## src/rtl/display_scan_ctrl_pkg.sv

```systemverilog
// display_scan_ctrl_pkg: anode polarity and board timing constants for the digit scanner
package display_scan_ctrl_pkg;
  localparam logic SEL_ON = 1'b0;
  localparam logic SEL_OFF = 1'b1;
  localparam int DEFAULT_PRESCALE = 100000;
endpackage

```

## src/rtl/display_scan_ctrl_lz_blank_mask.sv

```systemverilog
// lz_blank_mask: marks digits that are zero with all higher digits zero (never digit 0) when blank_lz is set
module lz_blank_mask #(
  parameter int NUM_DIGITS = 4,
  parameter int DIGIT_W = 4
) (
  input  logic [NUM_DIGITS*DIGIT_W-1:0] value,
  input  logic                          blank_lz,
  output logic [NUM_DIGITS-1:0]         mask
);
  always_comb begin
    logic zero_above;
    zero_above = blank_lz;
    mask = '0;
    for (int k = NUM_DIGITS - 1; k >= 0; k--) begin
      zero_above = zero_above && (value[k*DIGIT_W +: DIGIT_W] == '0);
      mask[k] = zero_above && (k != 0);
    end
  end
endmodule

```

## src/rtl/display_scan_ctrl.sv

```systemverilog
// display_scan_ctrl: N-digit scanner with prescaler, frame-synchronous double buffer and leading-zero blanking
module display_scan_ctrl
  import display_scan_ctrl_pkg::*;
#(
  parameter int NUM_DIGITS = 4,
  parameter int DIGIT_W = 4,
  parameter int PRESCALE = DEFAULT_PRESCALE,
  localparam int IW = $clog2(NUM_DIGITS),
  localparam int DW = NUM_DIGITS * DIGIT_W
) (
  input  logic                  clk,
  input  logic                  rst_n,
  input  logic                  enable,
  input  logic                  load,
  input  logic [DW-1:0]         data_in,
  input  logic                  blank_lz,
  output logic [DIGIT_W-1:0]    digit,
  output logic [IW-1:0]         digit_idx,
  output logic [NUM_DIGITS-1:0] digit_sel,
  output logic                  blank,
  output logic                  pending,
  output logic                  frame_start
);
  localparam int PW = PRESCALE > 1 ? $clog2(PRESCALE) : 1;
  localparam logic [PW-1:0] PMAX = PW'(PRESCALE - 1);
  localparam logic [IW-1:0] IMAX = IW'(NUM_DIGITS - 1);
  logic [PW-1:0] pcnt_q, pcnt_d;
  logic [IW-1:0] idx_q, idx_d;
  logic [DW-1:0] active_q, active_d, pend_buf_q, pend_buf_d;
  logic pend_valid_q, pend_valid_d;
  logic [DIGIT_W-1:0] digit_q, digit_d, slot_digit;
  logic [NUM_DIGITS-1:0] sel_q, sel_d, slot_sel, mask;
  logic blank_q, blank_d, fs_q, fs_d, tick, wrap, blk;
  always_comb begin
    tick = enable && (pcnt_q == PMAX);
    wrap = tick && (idx_q == IMAX);
    pcnt_d = (tick || !enable) ? '0 : pcnt_q + 1'b1;
    idx_d = !enable ? IMAX : !tick ? idx_q : wrap ? '0 : idx_q + 1'b1;
    active_d = (wrap && pend_valid_q) ? pend_buf_q : active_q;
    pend_buf_d = load ? data_in : pend_buf_q;
    pend_valid_d = load || (pend_valid_q && !wrap);
  end
  lz_blank_mask #(.NUM_DIGITS(NUM_DIGITS), .DIGIT_W(DIGIT_W)) u_mask (
    .value(active_d),
    .blank_lz(blank_lz),
    .mask(mask)
  );
  always_comb begin
    slot_sel = {NUM_DIGITS{SEL_OFF}};
    slot_sel[idx_d] = SEL_ON;
    slot_digit = active_d[idx_d*DIGIT_W +: DIGIT_W];
    blk = mask[idx_d];
    digit_d = !enable ? '0 : !tick ? digit_q : blk ? '0 : slot_digit;
    sel_d = !enable ? {NUM_DIGITS{SEL_OFF}} : !tick ? sel_q : blk ? {NUM_DIGITS{SEL_OFF}} : slot_sel;
    blank_d = !enable || (tick ? blk : blank_q);
    fs_d = wrap;
  end
  always_ff @(posedge clk or negedge rst_n) begin
    if (!rst_n) begin
      pcnt_q <= '0;
      idx_q <= IMAX;
      active_q <= '0;
      pend_buf_q <= '0;
      pend_valid_q <= 1'b0;
      digit_q <= '0;
      sel_q <= {NUM_DIGITS{SEL_OFF}};
      blank_q <= 1'b1;
      fs_q <= 1'b0;
    end else begin
      pcnt_q <= pcnt_d;
      idx_q <= idx_d;
      active_q <= active_d;
      pend_buf_q <= pend_buf_d;
      pend_valid_q <= pend_valid_d;
      digit_q <= digit_d;
      sel_q <= sel_d;
      blank_q <= blank_d;
      fs_q <= fs_d;
    end
  end
  assign digit = digit_q;
  assign digit_idx = idx_q;
  assign digit_sel = sel_q;
  assign blank = blank_q;
  assign pending = pend_valid_q;
  assign frame_start = fs_q;
endmodule

```

## config.mk

```make
export PLATFORM = ihp-sg13g2
export DESIGN_NAME = display_scan_ctrl
export DESIGN_NICKNAME = d
export VERILOG_FILES = /design/src/rtl/display_scan_ctrl_pkg.sv /design/src/rtl/display_scan_ctrl_lz_blank_mask.sv /design/src/rtl/display_scan_ctrl.sv
export SDC_FILE = /design/constraint.sdc
export NUM_CORES = 1
export LEC_CHECK = 0
export BUFFER_PORTS_ARGS = -buffer_cell sg13g2_buf_2
export CAP_MARGIN = 40
export CORE_ASPECT_RATIO = 0.7
export CORE_MARGIN = 20
export CORE_UTILIZATION = 54
export CTS_BUF_LIST = sg13g2_buf_8 sg13g2_buf_16
export DETAILED_ROUTE_END_ITERATION = 8
export HOLD_SLACK_MARGIN = 0.08
export MAX_ROUTING_LAYER = Metal4
export PLACE_DENSITY = 0.76
export SETUP_SLACK_MARGIN = 0.15
export SLEW_MARGIN = 5
export SYNTH_ARGS = -nofsm -noshare
export SYNTH_HDL_FRONTEND = slang
export SYNTH_HIERARCHICAL = 1
export SYNTH_SLANG_ARGS = --single-unit
```

## constraint.sdc

```tcl
create_clock -name clk -period 3.6 [get_ports clk]
set_input_delay 0.18 -clock clk [delete_from_list [all_inputs] [get_ports clk]]
set_output_delay 0.18 -clock clk [all_outputs]
set_load 0.01 [all_outputs]
```

== Word-level counts from Yosys, hierarchy flattened ==
Index checks and enable logic that the tools add are counted.

* Register bits: 62
* Bits in latches: 0
* Bits in writable memories: 0
* Bits in read-only memories: 0
* Input port bits: 21
* Output and inout port bits: 13
* Logic and storage cells: 50
* Memories: 0

* Add/subtract/negate cells: 2
* Multipliers: 0
* Divide/modulo/power cells: 0
* Magnitude comparators: 2
* Eq/ne operators: 3
* Shift operators: 1
* Multiplexer cells: 16
* Bitwise gates (word level): 1
* Reductions and logical operators: 16

{| class="wikitable"
|+ Operator list
! cell !! number
|-
| 4-bit two-way mux || 6
|-
| 17-bit by 1-bit adder with 17-bit output (second input constant) || 1
|-
| 17-bit == test (second input constant) || 1
|-
| 17-bit two-way mux || 1
|-
| 16-bit two-way mux || 1
|-
| 16-bit by 5-bit indexed part select with 4-bit output || 1
|-
| 4-bit logical NOT || 3
|-
| 1-bit logical AND || 8
|-
| 2-bit two-way mux || 3
|-
| 4-bit NOT || 1
|-
| 1-bit logical OR || 3
|-
| 2-bit by 3-bit < comparator with 1-bit output (second input constant) || 1
|-
| 1-bit two-way mux || 3
|-
| 2-bit by 1-bit adder with 2-bit output (second input constant) || 1
|-
| 1-bit binary-select mux with 2-bit select || 1
|-
| 1-bit demux with 2-bit select || 1
|-
| 2-bit == test (second input constant) || 1
|-
| 2-bit by 1-bit >= comparator with 1-bit output (second input constant) || 1
|-
| 1-bit logical NOT || 2
|-
| 2-bit by 1-bit inequality test with 1-bit output (second input constant) || 1
|}

== Longest topological paths before layout ==
Gate-level depths: netlist (run 1).

* Depth after elaboration: 14
* Depth in mapped cells: 13
* Depth with buffers taken out: 12

== Hierarchy ==
Netlist (run 1), hierarchy kept.

{| class="wikitable"
|+ By module, submodules not included
! module !! instances !! cells each !! area an instance (um^2) !! seq. area each (um^2)
|-
| display_scan_ctrl || 1 || 278 || 5475.6 || 3037.3
|-
| lz_blank_mask || 1 || 8 || 88.9 || 0.0
|}

== Least setup slack after synthesis (run 1) ==
No wires, ideal clock.

* Path type: register to register
* Start point: reg pcnt_q[0]
* End point: reg digit_q[0] (netlist: digit[0])
* Library setup time: 0.127 ns
* Data arrival time: 1.982 ns
* Data required time: 3.473 ns
* Path slack: 1.491 ns
* Stages on the path, launching flop included: 13
* Buffers on the path: 2
* Clock period less this slack: 2.109 ns
* Cell sequence: dfrbpq_1 -> and4_1 -> buf_8 -> nand4_1 -> nor3_2 -> buf_8 -> mux2_2 -> nor4_2 -> and3_1 -> mux4_1 -> a21oi_1 -> o21ai_1 -> a21oi_1

* Longest elaborated chain between the ends: 14
* Elaborated cells between the ends (all ways): 21
* Those cells by class: eq/ne: 2; shift: 1; mux: 9; reduce/logical: 9

{| class="wikitable"
|+ Ends and longest elaborated chain
! what !! RTL line !! RTL
|-
| start: declaration || display_scan_ctrl.sv:27 || <nowiki>logic [PW-1:0] pcnt_q, pcnt_d;</nowiki>
|-
| start signal: assignment || display_scan_ctrl.sv:70 || <nowiki>pcnt_q <= pcnt_d;</nowiki>
|-
| 17-bit == test || display_scan_ctrl.sv:35 || <nowiki>tick = enable && (pcnt_q == PMAX);</nowiki>
|-
| 1-bit logical AND || display_scan_ctrl.sv:35 ||
|-
| 1-bit logical AND || display_scan_ctrl.sv:36 || <nowiki>wrap = tick && (idx_q == IMAX);</nowiki>
|-
| 1-bit logical AND || display_scan_ctrl.sv:39 || <nowiki>active_d = (wrap && pend_valid_q) ? pend_buf_q : active_q;</nowiki>
|-
| 16-bit two-way mux || display_scan_ctrl.sv:39 ||
|-
| named net active_d[13] || display_scan_ctrl.sv:29 || <nowiki>logic [DW-1:0] active_q, active_d, pend_buf_q, pend_buf_d;</nowiki>
|-
| 4-bit logical NOT || display_scan_ctrl_lz_blank_mask.sv:15 || <nowiki>zero_above = zero_above && (value[k*DIGIT_W +: DIGIT_W] == '0);</nowiki>
|-
| 1-bit logical AND || display_scan_ctrl_lz_blank_mask.sv:15 ||
|-
| named net mask[3] || display_scan_ctrl.sv:32 || <nowiki>logic [NUM_DIGITS-1:0] sel_q, sel_d, slot_sel, mask;</nowiki>
|-
| 1-bit logical AND (2 in a row) || display_scan_ctrl_lz_blank_mask.sv:15 ||
|-
| named net mask[1] || display_scan_ctrl.sv:32 ||
|-
| 1-bit binary-select mux with 2-bit select || display_scan_ctrl.sv:52 || <nowiki>blk = mask[idx_d];</nowiki>
|-
| 1-bit two-way mux (implied by the code) || display_scan_ctrl.sv:52 ||
|-
| 4-bit two-way mux (3 in a row) || display_scan_ctrl.sv:53 || <nowiki>digit_d = !enable ? '0 : !tick ? digit_q : blk ? '0 : slot_digit;</nowiki>
|-
| end signal: assignment || display_scan_ctrl.sv:75 || <nowiki>digit_q <= digit_d;</nowiki>
|-
| end: declaration || display_scan_ctrl.sv:31 || <nowiki>logic [DIGIT_W-1:0] digit_q, digit_d, slot_digit;</nowiki>
|}

The timed path passes the listed nets, and every way through them passes these cells. The select of a mux whose other input is x is not followed.
A chain may end at the register's enable or synchronous reset.

== Final worst setup path (run 1) ==
* Start point: reg pcnt_q[0]
* End point: reg digit_q[3] (netlist: digit[3])

Same word-level chain as after synthesis.

==> impl_metrics.toml, run 1 <==
[die]
coreArea_um2 = 9600
dieWidth_um = 161
taps = 0
initial_core_util_pct = 58.0
die_h_um = 125
io_pins = 34
design.die.area_um2 = 20200
num_rows = 21

[synth]
synth_largest_area_cell = "dfrbpq_1"
synthFlopType = "dfrbpq_1"
synth_area_per_cell_um2 = 19.5
synthTopCellsByArea = "dfrbpq_1 (55%), mux2_1 (5.9%), mux2_2 (5.7%)"
postSynthCellCount = 286
ys_types = 37
ys_warn_count = 4
synth_nets = 307
netlist.area_leader.share_pct = 54.6
synth_seq_cells = 62
syn_area_um2 = 5560
synthTopCellsByCount = "dfrbpq_1 (62), nor2_1 (31), mux2_1 (18)"
yosysSeqAreaShare_pct = 54.6
yosysMostFrequentCell = "dfrbpq_1"

[clock_tree]
clockBufferDepth = 2
clk_pin_slew_ns = 0.03
clock-sinks = 62
clock_latency_ns = 0.30
cts-root-buf = "buf_8"
cts_made_buffers = 17
h-tree-depth = 4
cts_tree = "done"
postCtsSetupRepairBufs = 0

[setup_path]
crit_arrival_ns = 2.60
timing.rr.start = "pcnt_q[0]"
cp-startpoint = "pcnt_q[0]"
startpoint_type = "flip-flop"
cp.required_ns = 3.77
reg2reg_depth = 12
path_max_fanout = 8
path_class = "flip-flop to flip-flop"
endpoint_kind = "flip-flop"

[routing]
drt_wl_total_um = 9790
dr.pass1.iters = 4
wl_metal2_um = 4720
postRouteAntennaNets = 0
viasPerCell = 6.29
metal4_length_um = 92
drc = 0
post_drt_wl_per_cell_um = 27.0
drtIter0Drc = 101
wl_metal3_um = 4970
vias = 2282

[place]
gp_congestion = 0.610
post-dp-hpwl_um = 7370
io_buffer_count = 33
postPlaceCellArea_um2 = 5890

[timing]
hold_viol = 0
slew-limit-headroom_pct = 84.1
setup-tns-final_ns = 0
rsz0062_at_grt = "false"
period_share_pct = 67.6
setup_violations = 0
period_needed_ns = 2.43
maxSlewViolCount = 0
worst_pin_slew_ns = 0.399
fanout_violations = 1
clock_skew_ns = 0.0173
max_clock_freq_ghz = 0.411

[pwr]
peakVddDrop_uv = 8070
p_total_mw = 1.92
p_leak_nw = 228
powerDensity_nw_per_um2 = 279

[finish]
syn2layout_area_growth_pct = 23.9
fin_util_pct = 71.8
final_area_um2 = 6890
final_nets = 384
drive_gt1_share_pct = 19.8
diodes = 0

[flow_run]
cap_violations = 0

[run_status]
status = "complete, but fails checks"
failed_checks = "fanout limit"

[global_routing]
grt_max_degree = 17
gr-usage-all-layers_pct = 9.72
grt_pass1_vias = 2435
gr-total-overflow = 0
grt_pass1_wl_um = 15800
antenna_found_initial = 0

[worst_hold_path]
worstHoldStart = "data_in[3]"
hold_depth = 2
hold_class = "input port to flip-flop"
## logic make-up (layout without fill, tap and decap cells)
logic type / Yosys count / after routing / synth area share [%]
multiplexers: 35 / 35 / 12.3
other: 1 / 1 / 0.130
AO/OA/AOI/OAI: 38 / 38 / 6.91
flip-flops: 62 / 62 / 54.6
buffers and inverters: 25 / 102 / 3.78
AND/OR/NAND/NOR: 108 / 108 / 17.9
XOR/XNOR: 17 / 17 / 4.43
## flip-flops by register name, indices dropped and copies added (netlist names)
name         flops
pcnt_q          17
pend_buf_q      16
frame_start      1
digit_sel        4
pending          1
digit_idx        2
active_q        16
digit            4
blank            1
## per-layer routing
metal / up-vias / share of wire, % / GRT usage (%)
Metal5: - / 0 / -
Metal4: 0 / 0.94 / 0
Metal3: 26 / 51 / 12.8
Metal2: 1050 / 48 / 15.4
Metal1: 1206 / - / -
## layout by cell type, fill, tap and decap left out, drive strengths merged
cell type and instances:
a21o 1, a21oi 13, a221oi 4, a22oi 8, and2 9, and3 4
and4 3, buf 74, dfrbpq 62, dlygate4sd3 15, inv 13, mux2 34
mux4 1, nand2 15, nand2b 3, nand3 10, nand3b 1, nand4 9
nor2 32, nor2b 6, nor3 7, nor4 7, o21ai 12, or2 1
or4 1, tielo 1, xnor2 9, xor2 8
## what timing repair did
| item | 4_1_cts | 5_1_grt |
|---|---|---|
| hold buffers | 12 | 3 |
| resized for setup | 0 | 0 |
| hold endpoints to repair | 12 | 7 |
## per-stage QoR
stage          hold slack (ns)  instances  setup WS [ns]
2_1_floorplan            0.273        286           1.49
3_3_place_gp             0.296        329           1.30
3_5_place_dp             0.305        329           1.17
4_1_cts                 0.0804        360           1.19
5_1_grt                 0.0824        363           1.07
6_report                0.0870        363           1.17
## power by group
group	total (mW)	internal [mW]	switching, mW
logic	0.0574	0.0317	0.0257
registers	0.958	0.949	0.00844
clock network	0.908	0.665	0.243
## path summary, 6_finish.rpt
check,slack (ns),to
min in group asynchronous,0.47,pend_buf_q[4]
max reg2reg,1.17,digit[3]
max in group asynchronous,2.44,digit_sel[1]
min,0.09,pend_buf_q[3]
min reg2reg,0.31,digit_sel[0]
max,1.17,digit[3]
## layout make-up
cell class	count	area (um^2)
clock buffers	17	749
clock inverters	2	10.9
fillers	397	2710
inverters	11	59.9
multi-input cells	198	2310
flip-flops and latches	62	3040
tie cells	1	7.26
repair buffers	72	719
## worst max-delay path, cell delays in order, from the launching register on
cell and delay [ns]:
dfrbpq_1 0.22, and4_1 0.27, nand4_1 0.24, nor3_2 0.15
buf_1 0.26, mux2_2 0.25, nand2b_1 0.11, nor4_2 0.20
and3_1 0.19, mux4_1 0.17, a21oi_1 0.14, o21ai_1 0.09
a21oi_1 0.05
Note: power is estimated with default switching activity, not from simulation.
==> run 2, diff against run 1 <==
clock period = 2.37 ns   (was 3.6 ns; I/O delays follow)
==> run 2 against run 1 <==
The flow still finishes with violations (fanout limit). Power rose by 53%. Sequential power up 52%. Fmax rose by 12%. Cell area increased by 2.4%. Wire length rose by 8.0%. Die area did not move. Non-clock buffer count rose by 12. Core utilization grew 1.7 points. Critical endpoint is now digit_sel[3]. Largest cell class unchanged. Largest power group unchanged.
==> impl_metrics.toml, run 2 (synthesis results as in run 1) <==
[run_status]
status = "complete, but fails checks"
failed_checks = "fanout limit"

[setup_path]
cp.required_ns = 2.54
path_class = "flip-flop to flip-flop"
slowest_delay_ns = 0.26
endpoint_kind = "flip-flop"
startpoint_type = "flip-flop"
path_cells = "nor2b_1, nand4_1, nor3_2, buf_1, mux2_2, nand2b_1, nor4_2, and3_1, a22oi_1, o21ai_1, nor2_1, a22oi_1, nor2_1"
slowest_stage = "nor4_2"
path_max_fanout = 5
crit_arrival_ns = 2.34

[routing]
postRouteAntennaNets = 0
drc = 0
viasPerCell = 6.46
vias = 2421
drtIter0Drc = 120
drt_wl_total_um = 10600
dr.pass1.iters = 4
post_drt_wl_per_cell_um = 28.2

[die]
dieWidth_um = 161
io_pins = 34
design.die.area_um2 = 20200
taps = 0
coreArea_um2 = 9600
initial_core_util_pct = 58.0
num_rows = 21
die_h_um = 125

[clock_tree]
h-tree-depth = 4
clock-sinks = 62
clk_pin_slew_ns = 0.03
clockBufferDepth = 2
cts_tree = "done"
cts_made_buffers = 17
cts-root-buf = "buf_8"
clock_latency_ns = 0.29

[finish]
top_register = "pcnt_q"
largestRegisters = "pcnt_q x17, active_q x16, pend_buf_q x16"
layout_common_cells = "dfrbpq_1 (60), buf_2 (34), nor2_1 (31), buf_1 (30), dlygate4sd3_1 (19)"
final_common_cell = "dfrbpq_1"
drive_gt1_share_pct = 21.3
syn2layout_area_growth_pct = 26.9
final_nets = 396
largest_reg_flops = 17
diodes = 0
n_fill_cell = 379

[place]
io_buffer_count = 33
gp_congestion = 0.609
post-dp-hpwl_um = 7590

[timing]
setup_violations = 0
period_needed_ns = 2.17
rsz0062_at_grt = "false"
slew-limit-headroom_pct = 83.5
maxSlewViolCount = 0
max_clock_freq_ghz = 0.461
hold_viol = 0
worst_pin_slew_ns = 0.414
setup-tns-final_ns = 0
fanout_violations = 1
clock_skew_ns = 0.00513
period_share_pct = 91.5

[worst_hold_path]
hold_class = "input port to flip-flop"

[global_routing]
gr-total-overflow = 0
gr-usage-all-layers_pct = 10.1
grt_max_degree = 17
grt_pass1_vias = 2492
grt_pass1_wl_um = 16400
antenna_found_initial = 0

[pwr]
peakVddDrop_uv = 6830
p_comb_share_pct = 3.2
powerDensity_nw_per_um2 = 416
p_sw_mw = 0.430
p_leak_nw = 222
p_total_mw = 2.94
seq_power_share_pct = 49.6
switching_share_pct = 14.7
p_int_mw = 2.51
pwr-share-clk_pct = 47.2

[flow_run]
cap_violations = 0
[run 2: cell count changes in the layout (fill, tap and decap cells not counted), sizes merged]
| cell | previous run | this run |
|---|---|---|
| buf | 74 | 82 |
| dlygate4sd3 | 15 | 19 |
[run 2: metrics by stage]
stage	hold WS [ns]	setup slack, ns	std cells	instance area (um^2)	utilization (%)
6_report	0.222	0.201	375	7060	73.5
5_1_grt	0.229	0.115	375	7060	73.5
4_1_cts	0.212	0.169	369	6990	72.8
3_5_place_dp	0.292	0.166	331	5910	61.6
3_3_place_gp	0.288	0.215	331	5910	61.6
2_1_floorplan	0.216	0.261	286	5560	-
[run 2: cell type report]
cell class | count | area, um^2 | share of cell area [%]
multi-input combinational | 198 | 2340 | 33.2
inverter | 11 | 59.9 | 0.848
sequential | 62 | 3040 | 43.1
tie | 1 | 7.26 | 0.103
clock buffer | 17 | 749 | 10.6
timing repair buffer | 84 | 851 | 12.1
clock inverter | 2 | 10.9 | 0.154
[run 2: worst paths after layout]
check	cells after the start	endpoint	slack [ns]	from
min	4	pending	0.22	load
max in group asynchronous	5	digit_sel[3]	1.22	rst_n
max reg2reg	13	digit_sel[3]	0.20	pcnt_q[7]
max	13	digit_sel[3]	0.20	pcnt_q[7]
min reg2reg	1	pcnt_q[0]	0.29	pcnt_q[0]
min in group asynchronous	2	active_q[7]	0.44	rst_n
[run 2: power groups by stage]
stage	clock, mW	sequential, mW	combinational, mW
detailed placement	0	1.47	0.0706
global placement	0	1.47	0.0683
floorplan	0	1.46	0.0372
finish	1.39	1.46	0.0933
CTS	1.40	1.46	0.0911
global route	1.44	1.46	0.101
[run 2: metal layers]
layer   track usage (%)  vias to the layer above  wire [um]  share of wire, %
Metal2             17.1                     1100       5150                49
Metal5                -                        -          0                 0
Metal1                -                     1235          -                 -
Metal4                0                        0        389               3.7
Metal3             12.5                       86       5030                48
[run 2: timing repair]
item,4_1_cts,5_1_grt
resized for setup,1,5
pin swaps,0,6
hold buffers,19,0
setup buffers,0,6
setup endpoints to repair,4,7
hold endpoints to repair,24,0
[run 2: worst max-delay path, delay by kind of cell, from the launching register on]
| family | cells | cell delay (ns) |
|---|---|---|
| AOI/OAI and AO/OA | 3 | 0.31 |
| DFF | 1 | 0.20 |
| muxes | 1 | 0.19 |
| and+or+nand+nor | 8 | 1.23 |
| buffers and inverters | 1 | 0.11 |
==> run 3, diff against run 2 <==
ABC_AREA = 0   (was not set)
CELL_PAD_IN_SITES_DETAIL_PLACEMENT = 0   (was not set)
CELL_PAD_IN_SITES_GLOBAL_PLACEMENT = 1   (was not set)
CORE_UTILIZATION = 48   (was 54)
PLACE_DENSITY = not set   (was 0.76)
PLACE_DENSITY_LB_ADDON = 0.1   (was not set)
==> run 3 against run 2 <==
The flow still finishes with violations (fanout limit). Count of clock-buffer cells in the layout did not move. Power is 0.15% higher. Fmax up 3.3%. Final cell count up 2.9%. Register-to-register slack improved by 0.07 ns. Non-clock buffer count is 11 higher. Sequential share of layout area fell by 0.50 points. Global-route usage decreased by 0.88 points. Clock skew fell by 0.0010 ns. Die area up 8.9%. Wire length decreased by 3.2%. Critical endpoint is now digit[2]. Largest cell class unchanged. Largest power group unchanged.
==> impl_metrics.toml, run 3 (synthesis results as in run 1) <==
[routing]
postRouteAntennaNets = 0
wl_metal2_um = 4810
drc = 0
metal4_length_um = 105
post_drt_wl_per_cell_um = 26.5
dr.pass1.iters = 4
viasPerCell = 6.15
routed.top_layer = "Metal4"
drtIter0Drc = 79
drt_wl_total_um = 10200
vias = 2373
wl_metal3_um = 5320

[setup_path]
path_buf_inv = 3
path_common_cell = "buf_2"
startpoint_type = "flip-flop"
path_class = "flip-flop to flip-flop"
critPathTopFamily = "simple AND/OR/NAND/NOR gates"
path_cells = "and4_1, nand4_1, nor3_2, buf_2, buf_2, buf_8, mux2_2, nor4_2, and3_1, mux4_1, a21oi_2, o21ai_1, a21oi_1"
endpoint_kind = "flip-flop"
path_max_fanout = 4
slowest_stage = "dfrbpq_2"
crit_arrival_ns = 2.26
rrSetupSlack_ns = 0.27
cp.required_ns = 2.53
slowest_delay_ns = 0.19

[pwr]
powerDensity_nw_per_um2 = 411
peakVddDrop_uv = 3110
p_leak_nw = 306

[clock_tree]
cts_made_buffers = 17
clock_latency_ns = 0.29
clockBufferDepth = 2
clock-sinks = 62
cts_tree = "done"
cts-root-buf = "buf_8"
h-tree-depth = 4
clk_pin_slew_ns = 0.03

[finish]
diodes = 0
drive_gt1_share_pct = 22.0
final_nets = 407
largestRegisters = "pcnt_q x17, active_q x16, pend_buf_q x16"
fin_util_pct = 64.2
top_register = "pcnt_q"
final_common_cell = "dfrbpq_1"
largest_reg_flops = 17
layout_common_cells = "dfrbpq_1 (58), buf_1 (38), buf_2 (36), nor2_1 (31)"
final_area_um2 = 7150
syn2layout_area_growth_pct = 28.5

[timing]
setup-tns-final_ns = 0
slew-limit-headroom_pct = 87.7
hold_viol = 0
rsz0062_at_grt = "false"
period_share_pct = 88.6
setup_violations = 0
fin_ws_ns = 0.270
period_needed_ns = 2.10
worst_pin_slew_ns = 0.309
fanout_violations = 1
maxSlewViolCount = 0
max_clock_freq_ghz = 0.476
clock_skew_ns = 0.00408

[place]
post-dp-hpwl_um = 7530
gp_congestion = 0.608
postPlaceCellArea_um2 = 5940
pre_cts_slack_ns = 0.0688
io_buffer_count = 33

[die]
initial_core_util_pct = 49.9
num_rows = 23
design.die.area_um2 = 21900
io_pins = 34
coreArea_um2 = 11100
dieWidth_um = 169
taps = 0
die_h_um = 130

[worst_hold_path]
hold_class = "input port to flip-flop"

[global_routing]
gr-usage-all-layers_pct = 9.26
grt_pass1_wl_um = 16400
gr-total-overflow = 0
grt_pass1_vias = 2568
antenna_found_initial = 0
grt_max_degree = 17

[run_status]
failed_checks = "fanout limit"
status = "complete, but fails checks"

[flow_run]
cap_violations = 0
## run 3: cell type report
type	instances	area, um^2
clock buffers	17	749
clock inverters	2	10.9
fillers	530	3990
inverters	11	59.9
multi-input cells	198	2330
flip-flops and latches	62	3040
tie cells	1	7.26
repair buffers	95	949
## run 3: timing repair
action / in CTS / in global routing
hold endpoints to repair: 18 / 0
setup endpoints to repair: 6 / 6
gates resized for setup: 2 / 9
hold buffers: 18 / 0
setup buffers: 3 / 11
pin swaps: 1 / 7
## run 3: tightest hold or removal path: stages
cell and delay [ns]:
buf_2 0.07, buf_1 0.15, nand4_1 0.08, o21ai_1 0.04
## run 3: routing by layer
metal	GRT usage, %	vias to the layer above
Metal3	12.2	25
Metal4	0.0615	0
Metal5	-	-
Metal2	14.6	1089
Metal1	-	1259
## run 3: power breakdown
part           total, mW  internal (mW)  switching (mW)
logic             0.0952         0.0550          0.0401
registers           1.46           1.44          0.0132
clock network       1.39           1.01           0.380
## run 3: through the flow
stage	cells	hold slack [ns]	power (mW)
after floorplan	286	0.216	1.50
after global placement	335	0.285	1.54
after detailed placement	335	0.295	1.54
after CTS	375	0.199	2.96
after global routing	386	0.215	3.01
final	386	0.212	2.94
## run 3: path summary, 6_finish.rpt
kind | start | to | cells after the start
min reg2reg | digit_sel[1] | digit_sel[1] | 2
max | pcnt_q[1] | digit[2] | 13
max in group asynchronous | rst_n | pcnt_q[8] | 4
max reg2reg | pcnt_q[1] | digit[2] | 13
min in group asynchronous | rst_n | pend_buf_q[9] | 2
min | enable | digit_sel[0] | 4
